## src/rtl/mmio_ctrl.sv

```systemverilog
// Memory-mapped UART bridge and performance counters, sitting beside dmem with 1-cycle read latency.
// Define MMIO_BRANCH_STATS_EN to build the branch and taken-branch counters at 0x1C/0x20.
module mmio_ctrl #(
    parameter logic [3:0]  MMIO_BASE = 4'h8,
    parameter int unsigned CTR_WIDTH = 32
) (
    input  logic        clk,
    input  logic        rst,
    input  logic        mmio_en,
    input  logic [3:0]  mmio_we,
    input  logic [31:0] mmio_addr,
    input  logic [31:0] mmio_wdata,
    output logic [31:0] mmio_rdata,
    input  logic        inst_retire,
    input  logic        br_valid,
    input  logic        br_taken,
    output logic [7:0]  uart_tx_data,
    output logic        uart_tx_valid,
    input  logic        uart_tx_ready,
    input  logic [7:0]  uart_rx_data,
    input  logic        uart_rx_valid,
    output logic        uart_rx_ready
);

    typedef logic [CTR_WIDTH-1:0] ctr_t;

    localparam logic [7:0] AddrStatus   = 8'h00;
    localparam logic [7:0] AddrRx       = 8'h04;
    localparam logic [7:0] AddrTx       = 8'h08;
    localparam logic [7:0] AddrCycle    = 8'h10;
    localparam logic [7:0] AddrInst     = 8'h14;
    localparam logic [7:0] AddrClear    = 8'h18;
    localparam logic [7:0] AddrBr       = 8'h1C;
    localparam logic [7:0] AddrBrTaken  = 8'h20;

    logic        access, rd_req, wr_req;
    logic [7:0]  offset;
    logic        tx_wr, ctr_clear;

    logic [31:0] rdata_q, rdata_d;
    logic        tx_full_q, tx_full_d;
    logic [7:0]  tx_byte_q, tx_byte_d;
    logic        rx_full_q, rx_full_d;
    logic [7:0]  rx_byte_q, rx_byte_d;
    logic        overrun_q, overrun_d;
    ctr_t        cycle_cnt_q, cycle_cnt_d;
    ctr_t        inst_cnt_q, inst_cnt_d;
    logic [31:0] br_word, br_taken_word;

    assign access    = mmio_en && (mmio_addr[31:28] == MMIO_BASE);
    assign rd_req    = access && (mmio_we == 4'h0);
    assign wr_req    = access && (mmio_we != 4'h0);
    assign offset    = {mmio_addr[7:2], 2'b00};
    assign tx_wr     = wr_req && (offset == AddrTx);
    assign ctr_clear = wr_req && (offset == AddrClear);

    assign mmio_rdata    = rdata_q;
    assign uart_tx_valid = tx_full_q;
    assign uart_tx_data  = tx_byte_q;
    assign uart_rx_ready = ~rx_full_q;

    // Only byte-lane 0 of store data and addr[7:2] participate in decode.
    logic unused_bits;
    assign unused_bits = ^{mmio_addr[27:8], mmio_addr[1:0], mmio_wdata[31:8]};

`ifdef MMIO_BRANCH_STATS_EN
    ctr_t br_cnt_q, br_cnt_d;
    ctr_t br_taken_cnt_q, br_taken_cnt_d;

    always_comb begin
        br_cnt_d       = br_cnt_q + ctr_t'(br_valid);
        br_taken_cnt_d = br_taken_cnt_q + ctr_t'(br_valid && br_taken);
        if (ctr_clear) begin
            br_cnt_d       = '0;
            br_taken_cnt_d = '0;
        end
    end

    always_ff @(posedge clk or negedge rst) begin
        if (!rst) begin
            br_cnt_q       <= '0;
            br_taken_cnt_q <= '0;
        end else begin
            br_cnt_q       <= br_cnt_d;
            br_taken_cnt_q <= br_taken_cnt_d;
        end
    end

    assign br_word       = 32'(br_cnt_q);
    assign br_taken_word = 32'(br_taken_cnt_q);
`else
    logic unused_br;
    assign unused_br     = br_valid ^ br_taken;
    assign br_word       = 32'h0;
    assign br_taken_word = 32'h0;
`endif

    always_comb begin
        rdata_d     = rdata_q;
        tx_full_d   = tx_full_q;
        tx_byte_d   = tx_byte_q;
        rx_full_d   = rx_full_q;
        rx_byte_d   = rx_byte_q;
        overrun_d   = overrun_q;
        cycle_cnt_d = cycle_cnt_q + ctr_t'(1);
        inst_cnt_d  = inst_cnt_q + ctr_t'(inst_retire);

        if (rd_req) begin
            case (offset)
                AddrStatus:  rdata_d = {29'd0, overrun_q, rx_full_q, ~tx_full_q};
                AddrRx:      rdata_d = rx_full_q ? {24'd0, rx_byte_q} : 32'h0;
                AddrCycle:   rdata_d = 32'(cycle_cnt_q);
                AddrInst:    rdata_d = 32'(inst_cnt_q);
                AddrBr:      rdata_d = br_word;
                AddrBrTaken: rdata_d = br_taken_word;
                default:     rdata_d = 32'h0;
            endcase
            if (offset == AddrStatus) overrun_d = 1'b0;
            if (offset == AddrRx)     rx_full_d = 1'b0;
        end

        if (tx_full_q && uart_tx_ready) tx_full_d = 1'b0;

        // A store into a full holding register is lost even if the UART drains it this cycle.
        if (tx_wr) begin
            if (tx_full_q) begin
                overrun_d = 1'b1;
            end else begin
                tx_full_d = 1'b1;
                tx_byte_d = mmio_wdata[7:0];
            end
        end

        if (uart_rx_valid && !rx_full_q) begin
            rx_full_d = 1'b1;
            rx_byte_d = uart_rx_data;
        end

        if (ctr_clear) begin
            cycle_cnt_d = '0;
            inst_cnt_d  = '0;
        end
    end

    always_ff @(posedge clk or negedge rst) begin
        if (!rst) begin
            rdata_q     <= 32'h0;
            tx_full_q   <= 1'b0;
            tx_byte_q   <= 8'h0;
            rx_full_q   <= 1'b0;
            rx_byte_q   <= 8'h0;
            overrun_q   <= 1'b0;
            cycle_cnt_q <= '0;
            inst_cnt_q  <= '0;
        end else begin
            rdata_q     <= rdata_d;
            tx_full_q   <= tx_full_d;
            tx_byte_q   <= tx_byte_d;
            rx_full_q   <= rx_full_d;
            rx_byte_q   <= rx_byte_d;
            overrun_q   <= overrun_d;
            cycle_cnt_q <= cycle_cnt_d;
            inst_cnt_q  <= inst_cnt_d;
        end
    end

endmodule

```

## config.mk

```make
export PLATFORM = ihp-sg13g2
export DESIGN_NAME = mmio_ctrl
export DESIGN_NICKNAME = d
export VERILOG_FILES = /design/src/rtl/mmio_ctrl.sv
export SDC_FILE = /design/constraint.sdc
export NUM_CORES = 1
export LEC_CHECK = 0
export ABC_AREA = 1
export BUFFER_PORTS_ARGS = -buffer_cell sg13g2_buf_2
export CORE_MARGIN = 24
export CORE_UTILIZATION = 30
export CTS_CLUSTER_DIAMETER = 150
export DETAILED_ROUTE_END_ITERATION = 16
export PLACE_DENSITY_LB_ADDON = 0.25
export SLEW_MARGIN = 20
export SYNTH_ARGS = -nofsm -noshare
export SYNTH_HDL_FRONTEND = slang
export SYNTH_SLANG_ARGS = --single-unit
```

## constraint.sdc

```tcl
create_clock -name clk -period 4.7 [get_ports clk]
set_input_delay 0.705 -clock clk [delete_from_list [all_inputs] [get_ports clk]]
set_output_delay 0.705 -clock clk [all_outputs]
set_load 0.01 [all_outputs]
```

# [Word level (Yosys, flattened, before mapping)]
# Index checks and enable logic that the tools add are counted.
# Widths: inputs -> output; s select.
[op_classes] addsub=2 mul=0 div=0 n_lt_le_gt_ge=0 eq_ne=6 shift=0 muxes=14 n_bitwise=2 reduce_logical=15
[ops] op="$pmux 32 s4" count=1
[ops] op="$mux 32" count=2
[ops] op="$add 32x1->32" count=1
[ops] op="$add 32x1->32 const B" count=1
[ops] op="$eq 6x3->1 const B" count=3
[ops] op="$mux 1" count=10
[ops] op="$logic_not 8->1" count=1
[ops] op="$mux 8" count=1
[ops] op="$logic_and 1x1->1" count=7
[ops] op="$eq 6x1->1 const B" count=1
[ops] op="$eq 6x2->1 const B" count=1
[ops] op="$eq 4x4->1 const B" count=1
[ops] op="$logic_not 4->1" count=1
[ops] op="$reduce_and 2->1" count=2
[ops] op="$reduce_bool 2->1" count=2
[ops] op="$reduce_bool 4->1" count=1
[ops] op="$not 1->1" count=2
[ops] op="$logic_not 1->1" count=1
[word_totals] register_bits=115 latchBits=0 ram_bits=0 romBits=0 out_inout_bits=42 word_cells=47 mem_count=0

# [Logic depth before layout (Yosys ltp)]
# Gate-level depths: netlist of the first run.
[logic_depth] word_depth=6 ltp_mapped=23 ltp_nobuf=23

# [Worst setup path after synthesis of the first run]
# Ideal clock, no wire load.
[synth_timing] path_kind="in2reg" from="in inst_retire" to="reg inst_cnt_q[31]" setup_ps=119 arrival_time_ps=2573 t_required_ps=4581 path_slack_ps=2008 path_stages=15 cell_sequence="nand2_2 > nor3_2 > nand4_1 > nor3_2 > nand4_1 > nor3_2 > nand4_1 > nor3_2 > nand3_1 > nor3_2 > nand3_1 > nor3_2 > nand2_2 > nand2b_2 > nor2b_2"
[synth_between] elab_chain_len=2
[synth_lines] element="start: declaration" line="14" rtl="input logic inst_retire,"
[synth_lines] element="$add 32x1->32" line="106" rtl="inst_cnt_d = inst_cnt_q + ctr_t'(inst_retire);"
[synth_lines] element="$mux 32" line="139" rtl="if (ctr_clear) begin"
[synth_lines] element="net inst_cnt_d[31]" line="47" rtl="ctr_t inst_cnt_q, inst_cnt_d;"
[synth_lines] element="end signal: assignment" line="163" rtl="inst_cnt_q <= inst_cnt_d;"
[synth_lines] element="end: declaration" line="47"
# The timed path passes the listed nets, and every way through them passes these cells.
# A chain may end at the register's enable or synchronous reset.

# [Final worst setup path of the first run]
# Same ends and word-level chain as after synthesis.

==> flow_summary.yaml, run 1 <==
outcome:
  status: "complete, but fails checks"
  violations: "fanout limit"
synthesis:
  synthFlopType: "dfrbpq_1"
  synth_area_leaders: "dfrbpq_1 (60%), nor2_1 (8.1%), nor3_1 (5.8%)"
  synth_area_sq_um: 9420
  ys_ff_latch: 115
  yosysWarnings: 1
  synth.avg_cell_area_sq_um: 17.1
  synthCells: 551
  synth_top_area_cell: "dfrbpq_1"
  ys_seq_area_share_pct: 59.8
  synth_top_area_share_pct: 59.8
  synthDistinctLibCells: 25
  postSynthNetCount: 635
timing:
  setup_viol: 0
  grt_setup_unrepaired: "no"
  fin_crit_sh_pct: 62.1
  period_minus_slack_ns: 2.92
  skew_ns: 0.0201
  drv_fanout: 1
  slew_headroom_pct: 85.2
  finalSetupTns_ns: 0
  holdWs_ns: 0.288
  worst_pin_slew_ns: 0.372
  drv_slew: 0
  hold_viol: 0
  fmax_ghz: 0.342
clock_tree:
  ctsHoldBuffers: 0
  htreeDepth: 5
  clk_root_buffer_cell: "buf_8"
  clk_pin_slew_worst_paths_ns: 0.02
  insertion_delay_ns: 0.38
  cts_buffers: 49
  cts_tree: "built"
  clock_path_buffers: 3
  cts_resized: 0
  cts_sinks: 115
  postCtsSetupBuffers: 0
worst_setup_path:
  worst_path_max_delay_cell: "nand4_1"
  path_cells: "buf_2 -> nand2_2 -> nor3_2 -> nand4_1 -> nor3_2 -> nand4_1 -> nor3_2 -> nand4_1 -> nor3_2 -> nand3_1 -> nor3_2 -> nand3_1 -> nor3_2 -> nand2_2 -> nand2b_2 -> nor2b_2"
  critPathMaxFanout: 4
  critPathMaxStageDelay_ns: 0.29
  crit_path_frequent_cell: "nor3_2"
  critical_path_class: "primary input to flip-flop"
  critPathRequiredTime_ns: 4.94
  cp-end-kind: "flip-flop"
  cp.arrival_ns: 3.16
  startpoint_type: "primary input"
finish:
  final_nets: 786
  area_growth_pct: 25.9
  n_antenna_cell: 0
  fill_cells: 1973
  drive_above_1_share_pct: 20.5
  multi_input_area_sq_um: 3260
  seq_area_sq_um: 5630
placed_design:
  dpl.hpwl_um: 14300
  gp_congestion: 0.561
  port_buffers: 77
flow_run:
  cap_violations: 0
detailed_routing:
  vias_per_cell: 5.91
  wl_metal3_um: 8660
  dr.first_iter.drc_count: 138
  wire_per_inst_um: 26.1
  routed_wl_um: 18600
  vias: 4216
  dr.pass1.iters: 4
  wl_metal2_um: 9770
  final_antenna_net_count: 0
  drc: 0
  wl_metal4_um: 207
pwr:
  p_per_area_nw_per_um2: 257
  leakage_nw: 1250
  ir_drop_v: 0.00360
floorplanning:
  core_area_sq_um: 30800
  die_w_um: 225
  start_util_pct: 30.6
  die_h_um: 225
  design.die.area_sq_um: 50700
  rows: 46
  pin_count: 126
  tap_cells: 0
global_routing:
  antenna_found_initial: 0
  grt_usage_pct: 5.05
  grt_pass1_wl_um: 29800
  grt_pass1_vias: 4601
  globalRouteOverflowTotal: 0
  grt_max_degree: 17
worst_hold_path:
  hp-class: "flip-flop to flip-flop"
through the flow:
| stage | worst slack [ns] | utilization, % | power [mW] | instance area [sq um] | cells |
|---|---|---|---|---|---|
| 2_1_floorplan | 2.01 | - | 1.57 | 9420 | 551 |
| 3_3_place_gp | 1.48 | 33.4 | 1.64 | 10300 | 651 |
| 3_5_place_dp | 1.39 | 33.4 | 1.65 | 10300 | 651 |
| 4_1_cts | 1.76 | 38.5 | 3.07 | 11900 | 713 |
| 5_1_grt | 1.43 | 38.5 | 3.16 | 11900 | 713 |
| 6_report | 1.78 | 38.5 | 3.05 | 11900 | 713 |
critical path, delay by kind of cell:
family,cells,cell delay [ns]
buffers and inverters,1,0.06
AND/OR/NAND/NOR,15,2.39
metal layers:
layer / GRT usage, % / share of wire (%)
Metal2: 11.9 / 52
Metal3: 8.65 / 46
Metal4: 0 / 1.1
Metal5: 0 / 0
cells in the mapped netlist, types with 6 or more instances:
cell type	instances
dfrbpq_1	115
nand4_1	7
nor2b_2	6
nor2b_1	12
mux2_1	16
buf_1	21
nand2_1	32
nor2_1	105
nor3_2	7
a22oi_1	39
nor3_1	60
o21ai_1	8
inv_1	66
nand3_1	6
a21oi_1	32
cells by family (layout without fill, tap and decap cells):
logic type / count (synthesis) / count (layout) / synth area share [%]
simple gates: 250 / 250 / 22.7
flops: 115 / 115 / 59.8
buf+inv: 88 / 250 / 5.55
compound gates: 82 / 82 / 8.81
mux: 16 / 16 / 3.08
placed cells by master, fill, tap and decap left out, drive strengths merged:
cell type / synthesis / final
a21oi: 32 / 32
a221oi: 3 / 3
a22oi: 39 / 39
and2: 3 / 3
and3: 2 / 2
buf: 21 / 170
dfrbpq: 115 / 115
inv: 67 / 80
mux2: 16 / 16
nand2: 36 / 36
nand2b: 2 / 2
nand3: 6 / 6
nand4: 7 / 7
nor2: 105 / 105
nor2b: 18 / 18
nor3: 67 / 67
nor4: 3 / 3
o21ai: 8 / 8
or2: 1 / 1
path summary, 6_finish.rpt:
kind | startpoint | endpoint | slack, ns | depth (start not counted)
worst max-delay path | inst_retire | inst_cnt_q[31] | 1.78 | 16
worst max register to register | inst_cnt_q[0] | inst_cnt_q[31] | 1.97 | 15
worst min register to register | rx_full_q | rx_full_q | 0.29 | 2
max in group asynchronous | rst | mmio_rdata[20] | 2.96 | 6
min in group asynchronous | rst | uart_tx_data[6] | 0.55 | 1
worst min-delay path | rx_full_q | rx_full_q | 0.29 | 2
where the power goes:
part / switching, mW / internal (mW) / total [mW]
sequential: 0.0494 / 1.45 / 1.50
combinational: 0.0632 / 0.0718 / 0.135
clock: 0.401 / 1.02 / 1.42
total: 0.513 / 2.54 / 3.05
final cells by class:
class / instances / share of cell area [%]
clock inverter: 13 / 0.597
sequential: 115 / 47.5
timing repair buffer: 121 / 8.58
inverter: 67 / 3.12
multi-input combinational: 348 / 27.5
clock buffer: 49 / 12.7
sequential cells by signal, indices dropped and copies added (netlist names):
register and cells:
mmio_rdata 32, inst_cnt_q 32, rx_byte_q 8, uart_tx_valid 1, overrun_q 1, cycle_cnt_q 32, rx_full_q 1, uart_tx_data 8
Power figures use the tool's default switching activity.
==> run 2, diff against run 1 <==
==> constraint.sdc (replaced) <==
create_clock -name clk -period 2.65 [get_ports clk]
set_input_delay 0.3975 -clock clk [delete_from_list [all_inputs] [get_ports clk]]
set_output_delay 0.3975 -clock clk [all_outputs]
set_load 0.01 [all_outputs]
==> flow_summary.yaml, run 2 (synthesis results as in run 1) <==
outcome:
  violations: "fanout limit"
  status: "complete, but fails checks"
pwr:
  leakage_nw: 1240
  pwr-share-seq_pct: 49.2
  switchingPower_mw: 0.893
  p_per_area_nw_per_um2: 447
  pwr-share-clk_pct: 46.2
  swShare_pct: 16.6
  internal-power_mw: 4.50
  ir_drop_v: 0.00895
  combPwrFrac_pct: 4.6
timing:
  fin_crit_sh_pct: 88.0
  finalSetupTns_ns: 0
  drv_fanout: 1
  skew_ns: 0.00597
  period_minus_slack_ns: 2.33
  drv_slew: 0
  setup_viol: 0
  fmax_ghz: 0.429
  grt_setup_unrepaired: "no"
  timing.final.ws_setup_ns: 0.318
  hold_viol: 0
  worst_pin_slew_ns: 0.387
  slew_headroom_pct: 84.6
detailed_routing:
  routed_wl_um: 19200
  wire_per_inst_um: 26.1
  dr.first_iter.drc_count: 176
  final_antenna_net_count: 0
  vias_per_cell: 5.85
  drc: 0
  vias: 4299
  dr.pass1.iters: 4
placed_design:
  gp_congestion: 0.562
  dpl_cell_area_sq_um: 10400
  port_buffers: 77
  dpl.hpwl_um: 14800
  dp_slack_ns: 0.0702
floorplanning:
  die_h_um: 225
  design.die.area_sq_um: 50700
  die_w_um: 225
  tap_cells: 0
  start_util_pct: 30.6
  core_area_sq_um: 30800
  rows: 46
  pin_count: 126
worst_setup_path:
  reg2reg_slack_ns: 0.32
  startpoint_type: "flip-flop"
  critPathMaxFanout: 4
  cp.arrival_ns: 2.58
  critical_path_class: "flip-flop to flip-flop"
  cp-end-kind: "flip-flop"
  critPathRequiredTime_ns: 2.90
global_routing:
  grt_pass1_wl_um: 30500
  grt_usage_pct: 5.19
  antenna_found_initial: 0
  grt_pass1_vias: 4728
  grt_max_degree: 17
  globalRouteOverflowTotal: 0
finish:
  n_antenna_cell: 0
  drive_above_1_share_pct: 21.2
  seq_area_sq_um: 5630
  multi_input_area_sq_um: 3300
  final_cell_mix: "dfrbpq_1 (115), nor2_1 (104), inv_1 (79), buf_2 (79), buf_1 (64)"
  fin_area_sq_um: 12100
  fill_cells: 1941
  final_nets: 808
  final_common_cell: "dfrbpq_1"
  area_growth_pct: 28.1
flow_run:
  cap_violations: 0
worst_hold_path:
  hp-class: "primary input to flip-flop"
clock_tree:
  cts_tree: "built"
  clock_path_buffers: 3
  cts_sinks: 115
  insertion_delay_ns: 0.37
  cts_buffers: 49
  clk_root_buffer_cell: "buf_8"
  htreeDepth: 5
  ctsHoldBuffers: 0
  clk_pin_slew_worst_paths_ns: 0.02
## run 2: changes by cell type in the layout (fill, tap and decap cells not counted)
cell,before,now
nor2_1,105,104
nor4_1,2,1
buf_2,77,79
nor2_2,0,1
buf_1,44,64
nand2_1,32,29
nand2_2,4,7
nor2b_2,6,8
nor2b_1,12,10
nor4_2,1,2
nor3_1,60,59
nor3_2,7,8
## run 2: per-stage QoR
| step | utilization, % | power, mW | hold slack (ns) | instances |
|---|---|---|---|---|
| 3_3_place_gp | 33.8 | 2.91 | 0.279 | 668 |
| 2_1_floorplan | - | 2.79 | 0.260 | 551 |
| 3_5_place_dp | 33.8 | 2.92 | 0.286 | 668 |
| 6_report | 39.2 | 5.39 | 0.181 | 735 |
| 4_1_cts | 38.9 | 5.43 | 0.164 | 730 |
| 5_1_grt | 39.2 | 5.58 | 0.169 | 735 |
## run 2: layout make-up
type	instances	share of cell area, %
clock buffer	49	12.5
clock inverter	13	0.587
multi-input combinational	348	27.4
inverter	67	3.07
timing repair buffer	143	9.79
sequential	115	46.7
## run 2: per-layer routing
layer / vias to the layer above / track usage, % / routed length, um
Metal1: 2309 / - / -
Metal2: 1956 / 12.1 / 9880
Metal3: 34 / 8.93 / 9110
Metal4: 0 / 0.0258 / 178
Metal5: - / 0 / 0
## run 2: final timing paths
kind | startpoint | end | cells past startpoint
min | uart_tx_ready | uart_tx_valid | 2
max reg2reg | cycle_cnt_q[0] | cycle_cnt_q[29] | 23
min reg2reg | rx_full_q | rx_full_q | 2
max | cycle_cnt_q[0] | cycle_cnt_q[29] | 23
max in group asynchronous | rst | inst_cnt_q[25] | 4
min in group asynchronous | rst | uart_tx_data[3] | 1
## run 2: critical path, stage by stage, from the launching register on
cell and delay [ns]:
dfrbpq_1 0.21, nand2_1 0.09, nor2b_2 0.08, nand2_1 0.09
nor2b_2 0.08, nand2_2 0.06, nor2b_2 0.08, nand2_2 0.08
nor3_2 0.13, nand4_1 0.18, nor2b_2 0.12, nand2_1 0.10
nor2b_2 0.09, nand2_2 0.07, nor4_2 0.13, nand2_2 0.09
nor2b_2 0.09, nand2_2 0.07, nor2b_2 0.07, nand2_1 0.09
nor2_2 0.09, nand2_1 0.06, nand2_1 0.04, nor2_1 0.03
## run 2: what timing repair did
item	in CTS	in global routing
setup buffers	0	5
resized for setup	0	9
endpoints found under the hold margin	0	0
setup endpoints to repair	0	9
## run 2: power by group through the flow
stage	combinational (mW)	clock [mW]	sequential [mW]
final	0.246	2.49	2.66
after global routing	0.279	2.63	2.68
after CTS	0.249	2.52	2.66
after detailed placement	0.246	0	2.68
after global placement	0.239	0	2.67
after floorplan	0.134	0	2.65
==> run 3, diff against run 2 <==
--- a/config.mk
+++ b/config.mk
@@ -9,6 +9,7 @@
 export BUFFER_PORTS_ARGS = -buffer_cell sg13g2_buf_2
 export CORE_MARGIN = 24
 export CORE_UTILIZATION = 30
+export CTS_BUF_LIST = sg13g2_buf_4
 export CTS_CLUSTER_DIAMETER = 150
 export DETAILED_ROUTE_END_ITERATION = 16
 export PLACE_DENSITY_LB_ADDON = 0.25
==> flow_summary.yaml, run 3 (synthesis results as in run 1) <==
outcome:
  status: "complete, but fails checks"
  violations: "fanout limit"
pwr:
  leakage_nw: 1260
  swShare_pct: 17.0
  pwr-share-clk_pct: 28.9
  combPwrFrac_pct: 6.0
  switchingPower_mw: 0.691
  ir_drop_v: 0.00314
  internal-power_mw: 3.38
  p_per_area_nw_per_um2: 361
  pwr-share-seq_pct: 65.1
worst_setup_path:
  critPathLaunch: "cycle_cnt_q[0]"
  crit_path_frequent_cell: "nor2b_2"
  r2r_start: "cycle_cnt_q[0]"
  critical_path_class: "flip-flop to flip-flop"
  cp.arrival_ns: 2.61
  startpoint_type: "flip-flop"
  critPathMaxStageDelay_ns: 0.22
  worst_path_max_delay_cell: "dfrbpq_1"
  path_cells: "nand2_1 -> nor2b_2 -> nand2_1 -> nor2b_2 -> nand2_2 -> nor2b_2 -> nand2_2 -> nor3_2 -> nand4_1 -> nor2b_2 -> nand4_1 -> nor4_2 -> nand4_1 -> nor3_2 -> buf_2 -> nand2_1 -> nor2b_1 -> nor2_1 -> nor2_1"
  critPathRequiredTime_ns: 2.92
  cp-end-kind: "flip-flop"
  critPathMaxFanout: 6
timing:
  holdWs_ns: 0.154
  worst_pin_slew_ns: 0.383
  fin_crit_sh_pct: 88.3
  setup_viol: 0
  slew_headroom_pct: 84.7
  hold_viol: 0
  drv_fanout: 1
  drv_slew: 0
  finalSetupTns_ns: 0
  fmax_ghz: 0.427
  skew_ns: 0.00733
  period_minus_slack_ns: 2.34
floorplanning:
  die_h_um: 225
  design.die.area_sq_um: 50700
  rows: 46
  pin_count: 126
  start_util_pct: 30.6
  die_w_um: 225
  core_area_sq_um: 30800
  tap_cells: 0
placed_design:
  dp.cells: 668
  dpl.hpwl_um: 14800
  port_buffers: 77
  gp_congestion: 0.562
clock_tree:
  clock_path_buffers: 3
  cts_sinks: 115
  insertion_delay_ns: 0.39
  ctsHoldBuffers: 0
  cts_tree: "built"
  htreeDepth: 5
  clk_pin_slew_worst_paths_ns: 0.03
  clk_root_buffer_cell: "buf_4"
  cts_buffers: 49
finish:
  final_cell_mix: "dfrbpq_1 (115), nor2_1 (104), inv_1 (79), buf_2 (79), buf_1 (64)"
  fin_cells: 735
  n_antenna_cell: 0
  final_util_pct: 36.6
  final_common_cell: "dfrbpq_1"
  fill_cells: 2007
  final_nets: 808
  seq_area_sq_um: 5630
  area_growth_pct: 19.7
  drive_above_1_share_pct: 21.4
  multi_input_area_sq_um: 3310
detailed_routing:
  drc: 0
  vias_per_cell: 5.82
  dr.pass1.iters: 4
  dr.first_iter.drc_count: 170
  routed_wl_um: 19100
  vias: 4279
  final_antenna_net_count: 0
  wire_per_inst_um: 26.0
global_routing:
  grt_usage_pct: 5.18
  antenna_found_initial: 0
  grt_pass1_wl_um: 30400
  grt_pass1_vias: 4704
  grt_max_degree: 17
  globalRouteOverflowTotal: 0
worst_hold_path:
  hold_start: "uart_tx_ready"
  hp-class: "primary input to flip-flop"
flow_run:
  cap_violations: 0
-- run 3: cell count changes in the layout (fill, tap and decap cells not counted) --
cell,delta
buf_16,-16
buf_4,+49
buf_8,-33
nand2_1,-1
nand2_2,+1
-- run 3: area by class of cell --
class                           instances  area share (%)
Clock inverter                         13           0.628
Timing Repair Buffer                  143            10.5
Clock buffer                           49            6.31
Inverter                               67            3.28
Multi-Input combinational cell        348            29.3
Sequential cell                       115            50.0
-- run 3: what timing repair did --
action / 4_1_cts / 5_1_grt
endpoints found under the setup margin: 0 / 9
setup buffers: 0 / 5
hold endpoints to repair: 0 / 0
resized for setup: 0 / 10
-- run 3: worst max-delay path, delay by kind of cell, from the launching register on --
family / cells / cell delay (ns)
buffers and inverters: 1 / 0.13
flip-flops: 1 / 0.22
AND/OR/NAND/NOR: 18 / 1.87
-- run 3: power by group through the flow --
| stage | Combinational (mW) | Clock, mW | Sequential (mW) |
|---|---|---|---|
| detailed placement | 0.246 | 0 | 2.68 |
| CTS | 0.249 | 1.20 | 2.65 |
| floorplan | 0.134 | 0 | 2.65 |
| finish | 0.246 | 1.18 | 2.65 |
| global route | 0.279 | 1.31 | 2.67 |
| global placement | 0.239 | 0 | 2.67 |
-- run 3: final timing paths --
kind	depth (start not counted)	endpoint	slack (ns)
worst min register to register	2	rx_full_q	0.29
max in group asynchronous	4	inst_cnt_q[25]	1.69
worst max register to register	19	cycle_cnt_q[29]	0.31
worst max-delay path	19	cycle_cnt_q[29]	0.31
min in group asynchronous	1	uart_tx_data[3]	0.22
worst min-delay path	2	uart_tx_valid	0.15
-- run 3: metrics by stage --
| step | power [mW] | worst slack, ns | area, sq um |
|---|---|---|---|
| final | 4.07 | 0.311 | 11300 |
| after global routing | 4.25 | -0.00399 | 11300 |
| after CTS | 4.10 | 0.146 | 11200 |
| after detailed placement | 2.92 | 0.0702 | 10400 |
| after global placement | 2.91 | 0.150 | 10400 |
| after floorplan | 2.79 | 0.266 | 9420 |
-- run 3: routing by layer --
metal	track usage, %	vias to the layer above	wire [um]
Metal5	0	-	0
Metal2	12.3	1946	9930
Metal1	-	2307	-
Metal4	0	0	80
Metal3	8.79	26	9060
